===== config.mk =====
export PLATFORM = ihp-sg13g2
export DESIGN_NAME = mem_ctrl_dual_rank_flat
export DESIGN_NICKNAME = d
export VERILOG_FILES = /design/src/rtl/mem_ctrl_dual_rank_if.sv /design/src/rtl/mem_ctrl_dual_rank.sv /design/src/flat_wrapper.sv
export SDC_FILE = /design/constraint.sdc
export NUM_CORES = 1
export LEC_CHECK = 0
export BUFFER_PORTS_ARGS = -buffer_cell sg13g2_buf_1
export CORE_AREA = 35 35 197 160
export DETAILED_ROUTE_END_ITERATION = 6
export DIE_AREA = 0 0 232 195
export HOLD_SLACK_MARGIN = 0.1
export SLEW_MARGIN = 20
export SYNTH_ARGS = -nofsm -noshare
export SYNTH_HDL_FRONTEND = slang
export SYNTH_SLANG_ARGS = --single-unit
export TNS_END_PERCENT = 100

===== constraint.sdc =====
create_clock -name clk -period 1.7 [get_ports clk]
set_clock_uncertainty 0.15 [all_clocks]
set_input_delay 0.255 -clock clk [delete_from_list [all_inputs] [get_ports clk]]
set_output_delay 0.255 -clock clk [all_outputs]
set_load 0.05 [all_outputs]

===== src/rtl/mem_ctrl_dual_rank_if.sv =====
// Host request/response handshake bundle for the dual-rank memory controller.
// The master side issues requests and consumes read data; the slave side is the controller.
interface mem_ctrl_dual_rank_if #(
  parameter int BANKADDR_WIDTH = 9,
  parameter int DATA_WIDTH     = 8
);
  logic                    req_valid;
  logic                    req_ready;
  logic                    req_wr;
  logic [BANKADDR_WIDTH:0] req_addr;
  logic [DATA_WIDTH-1:0]   req_wdata;
  logic                    rsp_valid;
  logic                    rsp_ready;
  logic [DATA_WIDTH-1:0]   rsp_rdata;

  modport master (
    output req_valid, req_wr, req_addr, req_wdata, rsp_ready,
    input  req_ready, rsp_valid, rsp_rdata
  );

  modport slave (
    input  req_valid, req_wr, req_addr, req_wdata, rsp_ready,
    output req_ready, rsp_valid, rsp_rdata
  );
endinterface


===== src/rtl/mem_ctrl_dual_rank.sv =====
// Single-outstanding controller for two byte-wide ranks; write frees in 2 cycles, read data valid from cycle 3.
// One request in flight: req_ready only in IDLE, and the read response is held until rsp_ready.
module mem_ctrl_dual_rank #(
  parameter int BANKADDR_WIDTH = 9,
  parameter int DATA_WIDTH     = 8
) (
  input  logic                      clk,
  input  logic                      rst,
  mem_ctrl_dual_rank_if.slave       host,
  output logic [BANKADDR_WIDTH-1:0] r0_bankAddr,
  output logic [BANKADDR_WIDTH-1:0] r1_bankAddr,
  output logic [DATA_WIDTH-1:0]     r0_dataIn,
  output logic [DATA_WIDTH-1:0]     r1_dataIn,
  output logic                      r0_wr,
  output logic                      r1_wr,
  output logic                      r0_be,
  output logic                      r1_be,
  input  logic [DATA_WIDTH-1:0]     r0_dataOut,
  input  logic [DATA_WIDTH-1:0]     r1_dataOut,
  output logic [15:0]               wr_count,
  output logic [15:0]               rd_count
);
  localparam logic [1:0] IDLE    = 2'd0;
  localparam logic [1:0] ACCESS  = 2'd1;
  localparam logic [1:0] CAPTURE = 2'd2;
  localparam logic [1:0] RESP    = 2'd3;

  logic [1:0]              state_q,  state_d;
  logic [BANKADDR_WIDTH:0] addr_q,   addr_d;
  logic                    wr_q,     wr_d;
  logic [DATA_WIDTH-1:0]   wdata_q,  wdata_d;
  logic [DATA_WIDTH-1:0]   rdata_q,  rdata_d;
  logic [15:0]             wr_cnt_q, wr_cnt_d;
  logic [15:0]             rd_cnt_q, rd_cnt_d;

  logic rank_sel;
  logic rank_active;

  always_comb begin
    state_d  = state_q;
    addr_d   = addr_q;
    wr_d     = wr_q;
    wdata_d  = wdata_q;
    rdata_d  = rdata_q;
    wr_cnt_d = wr_cnt_q;
    rd_cnt_d = rd_cnt_q;
    case (state_q)
      IDLE: begin
        if (host.req_valid) begin
          addr_d  = host.req_addr;
          wr_d    = host.req_wr;
          wdata_d = host.req_wdata;
          state_d = ACCESS;
        end
      end
      ACCESS: begin
        state_d = wr_q ? IDLE : CAPTURE;
        if (wr_q && (wr_cnt_q != 16'hFFFF)) begin
          wr_cnt_d = wr_cnt_q + 16'd1;
        end
      end
      CAPTURE: begin
        // The rank registered its byte at the end of ACCESS; sample it here.
        rdata_d = rank_sel ? r1_dataOut : r0_dataOut;
        state_d = RESP;
      end
      RESP: begin
        if (host.rsp_ready) begin
          state_d = IDLE;
          if (rd_cnt_q != 16'hFFFF) begin
            rd_cnt_d = rd_cnt_q + 16'd1;
          end
        end
      end
      default: state_d = IDLE;
    endcase
  end

  always_ff @(posedge clk) begin
    if (rst) begin
      state_q  <= IDLE;
      addr_q   <= '0;
      wr_q     <= 1'b0;
      wdata_q  <= '0;
      rdata_q  <= '0;
      wr_cnt_q <= '0;
      rd_cnt_q <= '0;
    end else begin
      state_q  <= state_d;
      addr_q   <= addr_d;
      wr_q     <= wr_d;
      wdata_q  <= wdata_d;
      rdata_q  <= rdata_d;
      wr_cnt_q <= wr_cnt_d;
      rd_cnt_q <= rd_cnt_d;
    end
  end

  assign rank_sel    = addr_q[BANKADDR_WIDTH];
  assign rank_active = (state_q == ACCESS) || (state_q == CAPTURE);

  assign r0_be = rank_active && !rank_sel;
  assign r1_be = rank_active &&  rank_sel;
  assign r0_wr = r0_be && (state_q == ACCESS) && wr_q;
  assign r1_wr = r1_be && (state_q == ACCESS) && wr_q;

  assign r0_bankAddr = addr_q[BANKADDR_WIDTH-1:0];
  assign r1_bankAddr = addr_q[BANKADDR_WIDTH-1:0];
  assign r0_dataIn   = wdata_q;
  assign r1_dataIn   = wdata_q;

  assign host.req_ready = (state_q == IDLE);
  assign host.rsp_valid = (state_q == RESP);
  assign host.rsp_rdata = rdata_q;

  assign wr_count = wr_cnt_q;
  assign rd_count = rd_cnt_q;
endmodule


===== src/flat_wrapper.sv =====
// flat-port wrapper written by rule: the top's interface ports become plain ports
module mem_ctrl_dual_rank_flat 
#(
  parameter int BANKADDR_WIDTH = 9,
  parameter int DATA_WIDTH     = 8
)
  (clk, rst, r0_bankAddr, r1_bankAddr, r0_dataIn, r1_dataIn, r0_wr, r1_wr, r0_be, r1_be, r0_dataOut, r1_dataOut, wr_count, rd_count, host_req_valid, host_req_wr, host_req_addr, host_req_wdata, host_rsp_ready, host_req_ready, host_rsp_valid, host_rsp_rdata);
  mem_ctrl_dual_rank_if #(.BANKADDR_WIDTH(BANKADDR_WIDTH), .DATA_WIDTH(DATA_WIDTH)) host_i ();
  input  logic clk;
  input  logic rst;
  output logic [BANKADDR_WIDTH-1:0] r0_bankAddr;
  output logic [BANKADDR_WIDTH-1:0] r1_bankAddr;
  output logic [DATA_WIDTH-1:0] r0_dataIn;
  output logic [DATA_WIDTH-1:0] r1_dataIn;
  output logic r0_wr;
  output logic r1_wr;
  output logic r0_be;
  output logic r1_be;
  input  logic [DATA_WIDTH-1:0] r0_dataOut;
  input  logic [DATA_WIDTH-1:0] r1_dataOut;
  output logic [15:0] wr_count;
  output logic [15:0] rd_count;
  input wire logic [$bits(host_i.req_valid)-1:0] host_req_valid;
  input wire logic [$bits(host_i.req_wr)-1:0] host_req_wr;
  input wire logic [$bits(host_i.req_addr)-1:0] host_req_addr;
  input wire logic [$bits(host_i.req_wdata)-1:0] host_req_wdata;
  input wire logic [$bits(host_i.rsp_ready)-1:0] host_rsp_ready;
  output wire logic [$bits(host_i.req_ready)-1:0] host_req_ready;
  output wire logic [$bits(host_i.rsp_valid)-1:0] host_rsp_valid;
  output wire logic [$bits(host_i.rsp_rdata)-1:0] host_rsp_rdata;
  assign host_i.req_valid = host_req_valid;
  assign host_i.req_wr = host_req_wr;
  assign host_i.req_addr = host_req_addr;
  assign host_i.req_wdata = host_req_wdata;
  assign host_i.rsp_ready = host_rsp_ready;
  assign host_req_ready = host_i.req_ready;
  assign host_rsp_valid = host_i.rsp_valid;
  assign host_rsp_rdata = host_i.rsp_rdata;
  mem_ctrl_dual_rank #(.BANKADDR_WIDTH(BANKADDR_WIDTH), .DATA_WIDTH(DATA_WIDTH)) u_core (.clk(clk), .rst(rst), .host(host_i), .r0_bankAddr(r0_bankAddr), .r1_bankAddr(r1_bankAddr), .r0_dataIn(r0_dataIn), .r1_dataIn(r1_dataIn), .r0_wr(r0_wr), .r1_wr(r1_wr), .r0_be(r0_be), .r1_be(r1_be), .r0_dataOut(r0_dataOut), .r1_dataOut(r1_dataOut), .wr_count(wr_count), .rd_count(rd_count));
endmodule

# --- Word-level counts from Yosys, hierarchy flattened ---
# Index checks and enable logic that the tools add are counted.
classes:
  reduce_logical: 14
  n_mux: 5
  n_eq_ne: 7
  add_sub_neg: 2
op_table:
  columns: ["operator", "n"]
  rows:
  - ["$add A16 B1 Y16 const B", 2]
  - ["$ne A16 B16 Y1 const B", 2]
  - ["$mux W8", 1]
  - ["$pmux W2 S4", 1]
  - ["$logic_and A1 B1 Y1", 7]
  - ["$mux W2", 3]
  - ["$reduce_and A2 Y1", 3]
  - ["$eq A2 B2 Y1 const B", 2]
  - ["$ne A2 B2 Y1 const B", 2]
  - ["$reduce_and A3 Y1", 1]
  - ["$eq A2 B1 Y1 const B", 1]
  - ["$logic_not A2 Y1", 1]
  - ["$logic_not A1 Y1", 1]
  - ["$logic_or A1 B1 Y1", 1]
word_totals:
  reg_bits: 61
  out_inout_bits: 80
  in_bits: 39

# --- Depth between registers and ports, before layout ---
# Gate-level depths: netlist of the first run.
logic_depth:
  word_depth: 5
  mapped_depth: 6
  mapped_depth_nobuf: 4

# --- Worst setup path after synthesis of the first run ---
# No wires, ideal clock.
synth_path:
  kind: "reg-to-reg"
  startpoint: "reg u_core.rd_cnt_q[4] (netlist: u_core.rd_count[4])"
  endpoint: "reg u_core.rd_cnt_q[12] (netlist: u_core.rd_count[12])"
  n_path_buf: 0
  required_time_ns: 1.410
  arrival_time_ns: 1.205
  stages_incl_launch_ff: 5
  path_slack_ns: 0.205
  path_cell_list: "dfrbpq_1 > nand4_1 > or4_1 > or3_1 > a221oi_1"
synth_via:
  elab_chain_len: 2
  elab_cells_between_ends: 3
  cone_classes: "add/sub: 1; eq/ne: 1; reduce/logical: 1"
synth_lines:
  columns: ["element", "line_no", "text"]
  rows:
  - ["from (decl)", "mem_ctrl_dual_rank.sv:34", "logic [15:0] rd_cnt_q, rd_cnt_d;"]
  - ["from (signal assigned)", "mem_ctrl_dual_rank.sv:95", "rd_cnt_q <= rd_cnt_d;"]
  - ["parallel branches: the longest is 2 deep, another holds $add A16 B1 Y16", null, null]
# Parallel ways; which one is timed is not known.
# A chain may end at the register's enable or synchronous reset.

# --- Final worst setup path of the first run ---
layout_path:
  startpoint: "reg u_core.state_q[1]"
  endpoint: "out r1_be"
layout_via:
  elab_chain_len: 3
  elab_cells_between_ends: 4
  cone_classes: "eq/ne: 2; reduce/logical: 2"
layout_lines:
  columns: ["element", "line_no", "text"]
  rows:
  - ["from (decl)", "mem_ctrl_dual_rank.sv:28", "logic [1:0] state_q, state_d;"]
  - ["from (signal assigned)", "mem_ctrl_dual_rank.sv:89", "state_q <= state_d;"]
  - ["$eq A2 B1 Y1 or $eq A2 B2 Y1 (tied branches)", "mem_ctrl_dual_rank.sv:100", "assign rank_active = (state_q == ACCESS) || (state_q == CAPTURE);"]
  - ["$logic_or A1 B1 Y1 (*)", "mem_ctrl_dual_rank.sv:100", null]
  - ["$logic_and A1 B1 Y1 (*)", "mem_ctrl_dual_rank.sv:103", "assign r1_be = rank_active && rank_sel;"]
  - ["to (decl)", "flat_wrapper.sv:18", "output logic r1_be;"]
# Mark *: on every way between the ends. The rest lies on a longest branch, timed or not.

==> qor.yml, run 1 <==
yosys:
  synthTopCellsByArea: "dfrbpq_1, a21oi_1, nand2_1"
  yosysWarnings: 1
  post_synth.cell_area_avg_sq_um: 15.7
  yosysTopAreaCellShare: 0.517
  syn_area_sq_mm: 0.00578
  yosysTopAreaCell: "dfrbpq_1"
  synth-main-ff-cell: "dfrbpq_1"
  ys_types: 28
  synth-seq-area-share: 0.517
  synth_seq_cells: 61
  netlist_instances: 369
run_status:
  status: "complete, but fails checks"
  failed_checks: "max-fanout violations"
grt:
  grt_pass1_vias: 3252
  grt-ovfl-total: 0
  grt_max_degree: 17
  grt_pass1_wl_um: 24200
  grt_antenna_before_repair: 0
  gr-usage-all-layers: 0.0483
timing:
  period_minus_slack_ns: 1.54
  period_share: 0.907
  tightest_slew_ns: 0.397
  hold_viol: 0
  relSlewSlack: 0.842
  setup_tns_ns: 0
  rsz0062_at_grt: "false"
  fmax_mhz: 649
  final_max_slew_viol_count: 0
  drv_fanout: 1
  setup_viol: 0
  setup_ws_ns: 0.158
worst_setup_path:
  critPathLaunch: "u_core.state_q[1]"
  critPathArrivalTime_ns: 1.14
  ff2ff_setup_slack_ns: 0.17
  r2r_end: "u_core.rd_count[4]"
  critPathBufInv: 2
  end_kind: "output pin"
  cp-start-kind: "register"
  critPathKind: "register to output pin"
  slowest_stage: "buf_1"
  max_stage_delay_ns: 0.24
  crit_chain: "buf_1 > nand2b_1 > a21oi_1 > buf_1"
  r2r_cells: 4
  cp_top_family: "buffers and inverters"
  cp_common_cell: "buf_1"
  required_ns: 1.29
  path_depth: 4
  crit_end: "r1_be"
  crit_fanout: 8
  r2r-start: "u_core.rd_count[4]"
cells_and_area:
  layout.nets: 624
  instances_no_fill: 586
  final-seq-area_sq_mm: 0.00299
  diodes: 0
  fin_area_sq_mm: 0.00832
  fin_util: 0.425
  fillerInstances: 1230
  multi_input_area_sq_mm: 0.00239
  layout-drive-gt1-share: 0.0427
  area_growth_pct: 43.8
drt:
  detail-route-antenna-nets: 0
  routed_via_density: 5.12
  vias: 2999
  dr.first_iter.drc_count: 147
  drcViolationCount: 0
  wl_per_cell_um: 27.4
  wirelength_um: 16100
  drtPass1Iterations: 4
cts:
  clock_latency_ns: 0.29
  h-tree-depth: 4
  cts_root_buf: "buf_8"
  cts_buffers: 17
  cts_resized: 0
  cts_tree: "built"
  cts.clk_slew.worst_paths_ns: 0.03
  cts.sinks: 61
  clk_path_buf_depth: 2
power_and_ir_drop:
  switching_share: 0.190
  cellPowerDensity_mw_per_mm2: 530
  p_leak_nw: 748
  internal_power_w: 0.00357
  switchingPower_w: 0.000839
  clkPwrFrac: 0.441
  comb_power_share: 0.096
  vdd_drop_max_uv: 7210
  pwr-share-seq: 0.464
floorplanning:
  die_x_um: 232
  initial_core_util: 0.296
  fp-row-count: 32
  fp.dieH_um: 195
  ios: 119
  coreArea_sq_mm: 0.0196
  n_tap_cell: 0
  dieArea_sq_mm: 0.0452
placement:
  gp_congestion: 0.551
  place_area_sq_mm: 0.00695
  io_buffers: 118
  dp_slack_ns: 0.225
  place_inst: 529
  dp_hpwl_um: 12900
flow_run:
  cap_violations: 0
min_path:
  holdCritPathClass: "primary input to register"
[worst reg2reg max path, stage by stage (launching register included)]
cell and delay [ns]:
dfrbpq_1 0.25, nand4_1 0.30, nor4_2 0.41, nor2_1 0.15
mux2_1 0.16
[metal layers]
layer / up-vias / routed length, um / track usage
Metal5: - / 0 / 0
Metal4: 0 / 193 / 0
Metal3: 24 / 6290 / 0.0695
Metal2: 1319 / 9580 / 0.129
Metal1: 1656 / - / -
[area by class of cell]
cell class                 instances  share of cell area
multi-input combinational        248               0.287
tie                               61              0.0532
sequential                        61               0.359
inverter                          16              0.0105
clock buffer                      17              0.0901
timing repair buffer             180               0.198
clock inverter                     3             0.00196
[cell usage after synthesis, types with 6 or more instances]
master,count
nand3_1,13
mux2_1,15
inv_1,16
nor4_1,6
buf_1,43
o21ai_1,11
dfrbpq_1,61
nand4_1,7
nand2_1,45
nor3_1,23
nor2_1,40
nor2b_1,10
a21oi_1,43
[cell usage in the layout, fill, tap and decap left out]
cell | Yosys | layout
dlygate4sd3_1 | 0 | 37
nor2b_1 | 10 | 10
tiehi | 1 | 61
buf_16 | 0 | 16
nor3_2 | 1 | 1
or3_2 | 2 | 2
nand2_1 | 45 | 45
buf_1 | 43 | 141
a21o_1 | 2 | 2
nor4_1 | 6 | 6
a21oi_1 | 43 | 43
nor2_1 | 40 | 40
nand3b_1 | 1 | 1
a221oi_1 | 1 | 1
nand4_1 | 7 | 7
mux2_1 | 15 | 15
nand2b_1 | 4 | 4
nand3_1 | 13 | 13
or2_2 | 1 | 1
or2_1 | 4 | 4
buf_2 | 0 | 2
buf_8 | 0 | 1
and4_1 | 5 | 5
nor4_2 | 2 | 2
nor3_1 | 23 | 23
or3_1 | 2 | 2
and2_1 | 2 | 2
or4_1 | 4 | 4
o21ai_1 | 11 | 11
inv_1 | 16 | 19
and3_1 | 4 | 4
dfrbpq_1 | 61 | 61
[sequential cells by signal, summed over array words and instances (netlist names)]
signal	count
u_core.wr_q	1
u_core.state_q	2
u_core.wr_count	16
u_core.host.rsp_rdata	8
u_core.addr_q	10
u_core.r0_dataIn	8
u_core.rd_count	16
[per-stage QoR]
| stage | hold WS [ns] | total power (W) |
|---|---|---|
| after floorplan | 0.133 | 0.00232 |
| after global placement | 0.143 | 0.00242 |
| after detailed placement | 0.152 | 0.00243 |
| after CTS | 0.123 | 0.00445 |
| after global routing | 0.139 | 0.00455 |
| final | 0.140 | 0.00441 |
[power by group through the flow]
stage / registers (W) / logic, W / clock network [W]
after floorplan: 0.00210 / 0.000215 / 0
after global placement: 0.00206 / 0.000362 / 0
after detailed placement: 0.00206 / 0.000366 / 0
after CTS: 0.00204 / 0.000426 / 0.00198
after global routing: 0.00205 / 0.000462 / 0.00204
final: 0.00204 / 0.000422 / 0.00194
[how the worst min path moves through the flow]
stage	from	to	slack, ns	cells past startpoint
after floorplan	u_core.addr_q[0]	u_core.addr_q[0]	0.13	2
after global placement	u_core.r0_dataIn[0]	u_core.r0_dataIn[0]	0.14	2
after detailed placement	u_core.wr_count[12]	u_core.wr_count[12]	0.15	2
after CTS	host_rsp_ready	u_core.state_q[0]	0.12	4
after global routing	host_rsp_ready	u_core.state_q[1]	0.14	4
final	host_rsp_ready	u_core.state_q[1]	0.14	4
[timing repair]
action                    4_1_cts  5_1_grt
hold endpoints to repair       29        0
hold buffers                   37        0
setup buffers                   0        0
[cells by family (layout without fill, tap and decap cells)]
| group | count (synthesis) | after routing | share of synthesized area |
|---|---|---|---|
| other cells | 1 | 61 | 0.00126 |
| simple gates | 176 | 176 | 0.274 |
| compound gates | 57 | 57 | 0.0916 |
| buf+inv | 59 | 216 | 0.0690 |
| mux | 15 | 15 | 0.0471 |
| flops | 61 | 61 | 0.517 |
No activity file was read; power rests on OpenSTA's default activity.
==> run 2: changes to the inputs <==
- CORE_AREA: 35 35 197 160 -> 35 35 175 178
- DIE_AREA: 0 0 232 195 -> 0 0 210 213
==> run 2 against run 1 <==
The flow still finishes with violations (max-fanout violations). Worst setup slack better by 0.10 ns. Design area fell by 0.63%. Utilization decreased by 0.20 points. Die area shrank 1.1%. Clock power hardly changed. Highest routed layer unchanged.
==> qor.yml, run 2 (synthesis gave the netlist of run 1 again) <==
cells_and_area:
  layout.nets: 621
  area_growth_pct: 42.9
  instances_no_fill: 583
  mostFrequentLayoutCells: "buf_1, dfrbpq_1, tiehi"
  layout_commonest_cell: "buf_1"
  layout-drive-gt1-share: 0.0429
  diodes: 0
cts:
  cts_tree: "built"
  cts.sinks: 61
  h-tree-depth: 4
  clock_latency_ns: 0.29
  cts.clk_slew.worst_paths_ns: 0.03
  clk_path_buf_depth: 2
  cts_buffers: 17
  cts_root_buf: "buf_8"
  cts_resized: 0
placement:
  io_buffers: 118
  place_inst: 530
  gp_congestion: 0.546
  dp_hpwl_um: 12400
worst_setup_path:
  end_kind: "register"
  critPathArrivalTime_ns: 1.46
  critPathKind: "register to register"
  required_ns: 1.72
  crit_fanout: 7
  cp-start-kind: "register"
grt:
  grt_max_degree: 17
  grt_pass1_vias: 3164
  grt-ovfl-total: 0
  gr-usage-all-layers: 0.0476
  grt_antenna_before_repair: 0
  grt_pass1_wl_um: 23400
min_path:
  holdCritPathClass: "primary input to register"
drt:
  vias: 3090
  detail-route-antenna-nets: 0
  drtPass1Iterations: 4
  wirelength_um: 15500
  drcViolationCount: 0
  wl_per_cell_um: 26.5
  dr.first_iter.drc_count: 241
  routed_via_density: 5.30
floorplanning:
  die_x_um: 210
  fp-row-count: 37
  initial_core_util: 0.296
  fp.dieH_um: 213
  ios: 119
  dieArea_sq_mm: 0.0447
  n_tap_cell: 0
  coreArea_sq_mm: 0.0195
timing:
  fmax_mhz: 694
  setup_tns_ns: 0
  period_minus_slack_ns: 1.44
  hold_viol: 0
  relSlewSlack: 0.855
  final_max_slew_viol_count: 0
  setup_viol: 0
  period_share: 0.847
  drv_fanout: 1
  tightest_slew_ns: 0.363
  rsz0062_at_grt: "false"
power_and_ir_drop:
  p_leak_nw: 749
  vdd_drop_max_uv: 7050
  cellPowerDensity_mw_per_mm2: 532
  finalPower_w: 0.00440
run_status:
  failed_checks: "max-fanout violations"
  status: "complete, but fails checks"
flow_run:
  cap_violations: 0
run 2: cell count changes in the layout (fill, tap and decap cells not counted):
cell | before | now
buf_8 | 1 | 2
dlygate4sd3_1 | 37 | 32
buf_1 | 141 | 143
buf_2 | 2 | 1
run 2: stage by stage:
stage	area, sq um	utilization	setup slack, ns	hold slack [ns]
after detailed placement	6970	0.357	0.276	0.150
after CTS	8220	0.421	0.104	0.100
after global routing	8260	0.423	0.106	0.106
after global placement	6970	0.357	0.312	0.143
after floorplan	6220	-	0.205	0.133
final	8260	0.423	0.259	0.106
run 2: final cells by class:
type | count | area, sq um
Timing Repair Buffer | 177 | 1590
Fill cell | 1210 | 11300
Clock inverter | 3 | 16.3
Sequential cell | 61 | 2990
Multi-Input combinational cell | 248 | 2390
Inverter | 16 | 87.1
Clock buffer | 17 | 749
Tie cell | 61 | 443
run 2: worst max-delay path, cell delays in order, from the launching register on:
cell and delay (ns):
dfrbpq_1 0.26, buf_1 0.21, mux2_1 0.20, dlygate4sd3_1 0.40
nor2_1 0.06, nor3_1 0.04
run 2: path summary, 6_finish.rpt:
kind                                        from  cells after the start                        to  slack (ns)
worst min register to register  u_core.addr_q[6]                      2          u_core.addr_q[6]        0.16
worst max-delay path            u_core.addr_q[9]                      5  u_core.host.rsp_rdata[3]        0.26
worst min-delay path               r1_dataOut[5]                      4  u_core.host.rsp_rdata[5]        0.11
worst max register to register  u_core.addr_q[9]                      5  u_core.host.rsp_rdata[3]        0.26
run 2: power breakdown:
group          total, W  switching (W)  internal, W
Sequential      0.00204      0.0000251      0.00202
Combinational  0.000414       0.000281     0.000134
Clock           0.00194       0.000534      0.00141
Total           0.00440       0.000840      0.00356
run 2: per-layer routing:
| metal | wire, um | track usage | part of all wire |
|---|---|---|---|
| Metal4 | 270 | 0 | 0.017 |
| Metal2 | 9310 | 0.132 | 0.60 |
| Metal5 | 0 | 0 | 0 |
| Metal3 | 5890 | 0.0660 | 0.38 |
run 2: timing repair:
action                     in CTS  in global routing
hold buffers                   30                  2
setup buffers                   0                  1
setup endpoints to repair       0                  1
hold endpoints to repair       27                  2
==> run 3: changes to the inputs <==
- clock period: 1.7 -> 1.2 ns (I/O delays scaled with it)
==> run 3 against run 2 <==
The run ends with max-fanout violations, negative setup slack unresolved. Combinational power grew 70%. Die area is the same. Non-clock buffer count grew 68. Critical path type unchanged. Critical endpoint is now u_core.rd_count[12]. Largest power group is now clock.
==> qor.yml, run 3 (synthesis gave the netlist of run 1 again) <==
timing:
  worst_hold_slack_ns: 0.137
  tightest_slew_ns: 0.255
  relSlewSlack: 0.898
  setup_tns_ns: -1.59
  hold_viol: 0
  rsz0062_at_grt: "true"
  drv_fanout: 1
  fmax_mhz: 746
  setup_viol: 27
  period_share: 1.12
  setup_ws_ns: -0.141
  final_max_slew_viol_count: 0
  period_minus_slack_ns: 1.34
grt:
  grt_pass1_vias: 3429
  gr-usage-all-layers: 0.0510
  grt_pass1_wl_um: 25400
  grt_antenna_before_repair: 0
  grt-ovfl-total: 0
  grt_max_degree: 17
floorplanning:
  coreArea_sq_mm: 0.0195
  fp-row-count: 37
  dieArea_sq_mm: 0.0447
  initial_core_util: 0.296
  die_x_um: 210
  n_tap_cell: 0
  fp.dieH_um: 213
  ios: 119
worst_setup_path:
  critPathKind: "register to register"
  crit_chain: "buf_1 > buf_8 > buf_2 > nand3_1 > or4_1 > or3_1 > a221oi_1"
  max_stage_delay_ns: 0.24
  slowest_stage: "or4_1"
  critPathArrivalTime_ns: 1.34
  end_kind: "register"
  cp-start-kind: "register"
  r2r_cells: 7
  crit_fanout: 3
  required_ns: 1.20
cts:
  clk_path_buf_depth: 2
  cts_root_buf: "buf_8"
  cts.sinks: 61
  cts_buffers: 17
  cts_tree: "built"
  h-tree-depth: 4
  clock_latency_ns: 0.29
  cts.clk_slew.worst_paths_ns: 0.03
cells_and_area:
  mostFrequentLayoutCells: "buf_1, tiehi, nand2_1"
  area_growth_pct: 64.2
  layout-drive-gt1-share: 0.213
  diodes: 0
  fin_area_sq_mm: 0.00949
  layout.nets: 689
  fin_util: 0.486
  layout_commonest_cell: "buf_1"
flow_run:
  cap_violations: 0
drt:
  drtPass1Iterations: 4
  dr.first_iter.drc_count: 208
  wl_per_cell_um: 25.6
  drcViolationCount: 0
  vias: 3310
  routed_via_density: 5.00
  detail-route-antenna-nets: 0
  wirelength_um: 17000
placement:
  io_buffers: 118
  gp_congestion: 0.538
  place_area_sq_mm: 0.00752
  dp_hpwl_um: 13000
  dp_slack_ns: -0.0840
min_path:
  hold_path_depth: 5
  holdCritPathClass: "primary input to register"
power_and_ir_drop:
  p_leak_nw: 693
  vdd_drop_max_uv: 12400
  cellPowerDensity_mw_per_mm2: 684
run_status:
  failed_checks: "max-fanout violations, negative setup slack"
  status: "complete, but fails checks"
run 3: cell types whose count changed in the layout (fill, tap and decap cells not counted), sizes merged:
cell,delta
buf,+74
dlygate4sd3,+5
run 3: worst max-delay path, delay by kind of cell, from the launching register on:
family          cells  cell delay, ns
flops               1            0.18
simple gates        3            0.49
compound gates      1            0.14
buf+inv             3            0.24
run 3: through the flow:
| step | cells | total power, W |
|---|---|---|
| 2_1_floorplan | 429 | 0.00329 |
| 3_3_place_gp | 570 | 0.00347 |
| 3_5_place_dp | 570 | 0.00348 |
| 4_1_cts | 654 | 0.00655 |
| 5_1_grt | 662 | 0.00669 |
| 6_report | 662 | 0.00649 |
run 3: path summary, 6_finish.rpt:
path | end | from | slack, ns
worst max register to register | u_core.rd_count[12] | u_core.state_q[1] | -0.14
worst min-delay path | u_core.state_q[1] | host_rsp_ready | 0.14
worst max-delay path | u_core.rd_count[12] | u_core.state_q[1] | -0.14
worst min register to register | u_core.wr_count[4] | u_core.wr_count[4] | 0.14
run 3: layer usage:
layer   vias to the layer above  wire length [um]  track usage  part of all wire
Metal1                     1810                 -            -                 -
Metal2                     1436             10300        0.147              0.61
Metal4                        2               522            0             0.031
Metal5                        -                 5            0           0.00029
Metal3                       62              6080       0.0663              0.36
run 3: final cells by class:
type / instances / area, sq um
clock buffer: 28 / 829
clock inverter: 3 / 16.3
fill: 1153 / 10000
inverter: 16 / 87.1
multi-input combinational: 248 / 2590
sequential: 61 / 3040
tie: 61 / 443
timing repair buffer: 245 / 2490
run 3: power by group:
| part | total (W) | switching (W) | internal [W] |
|---|---|---|---|
| sequential | 0.00289 | 0.0000310 | 0.00286 |
| clock | 0.00290 | 0.000795 | 0.00210 |
| combinational | 0.000702 | 0.000430 | 0.000272 |
| total | 0.00649 | 0.00126 | 0.00524 |
run 3: repair_timing:
action / 4_1_cts / 5_1_grt
endpoints found under the setup margin: 24 / 65
setup buffers: 16 / 8
pin swaps: 12 / 16
endpoints found under the hold margin: 30 / 0
hold buffers: 37 / 0
gates resized for setup: 33 / 45
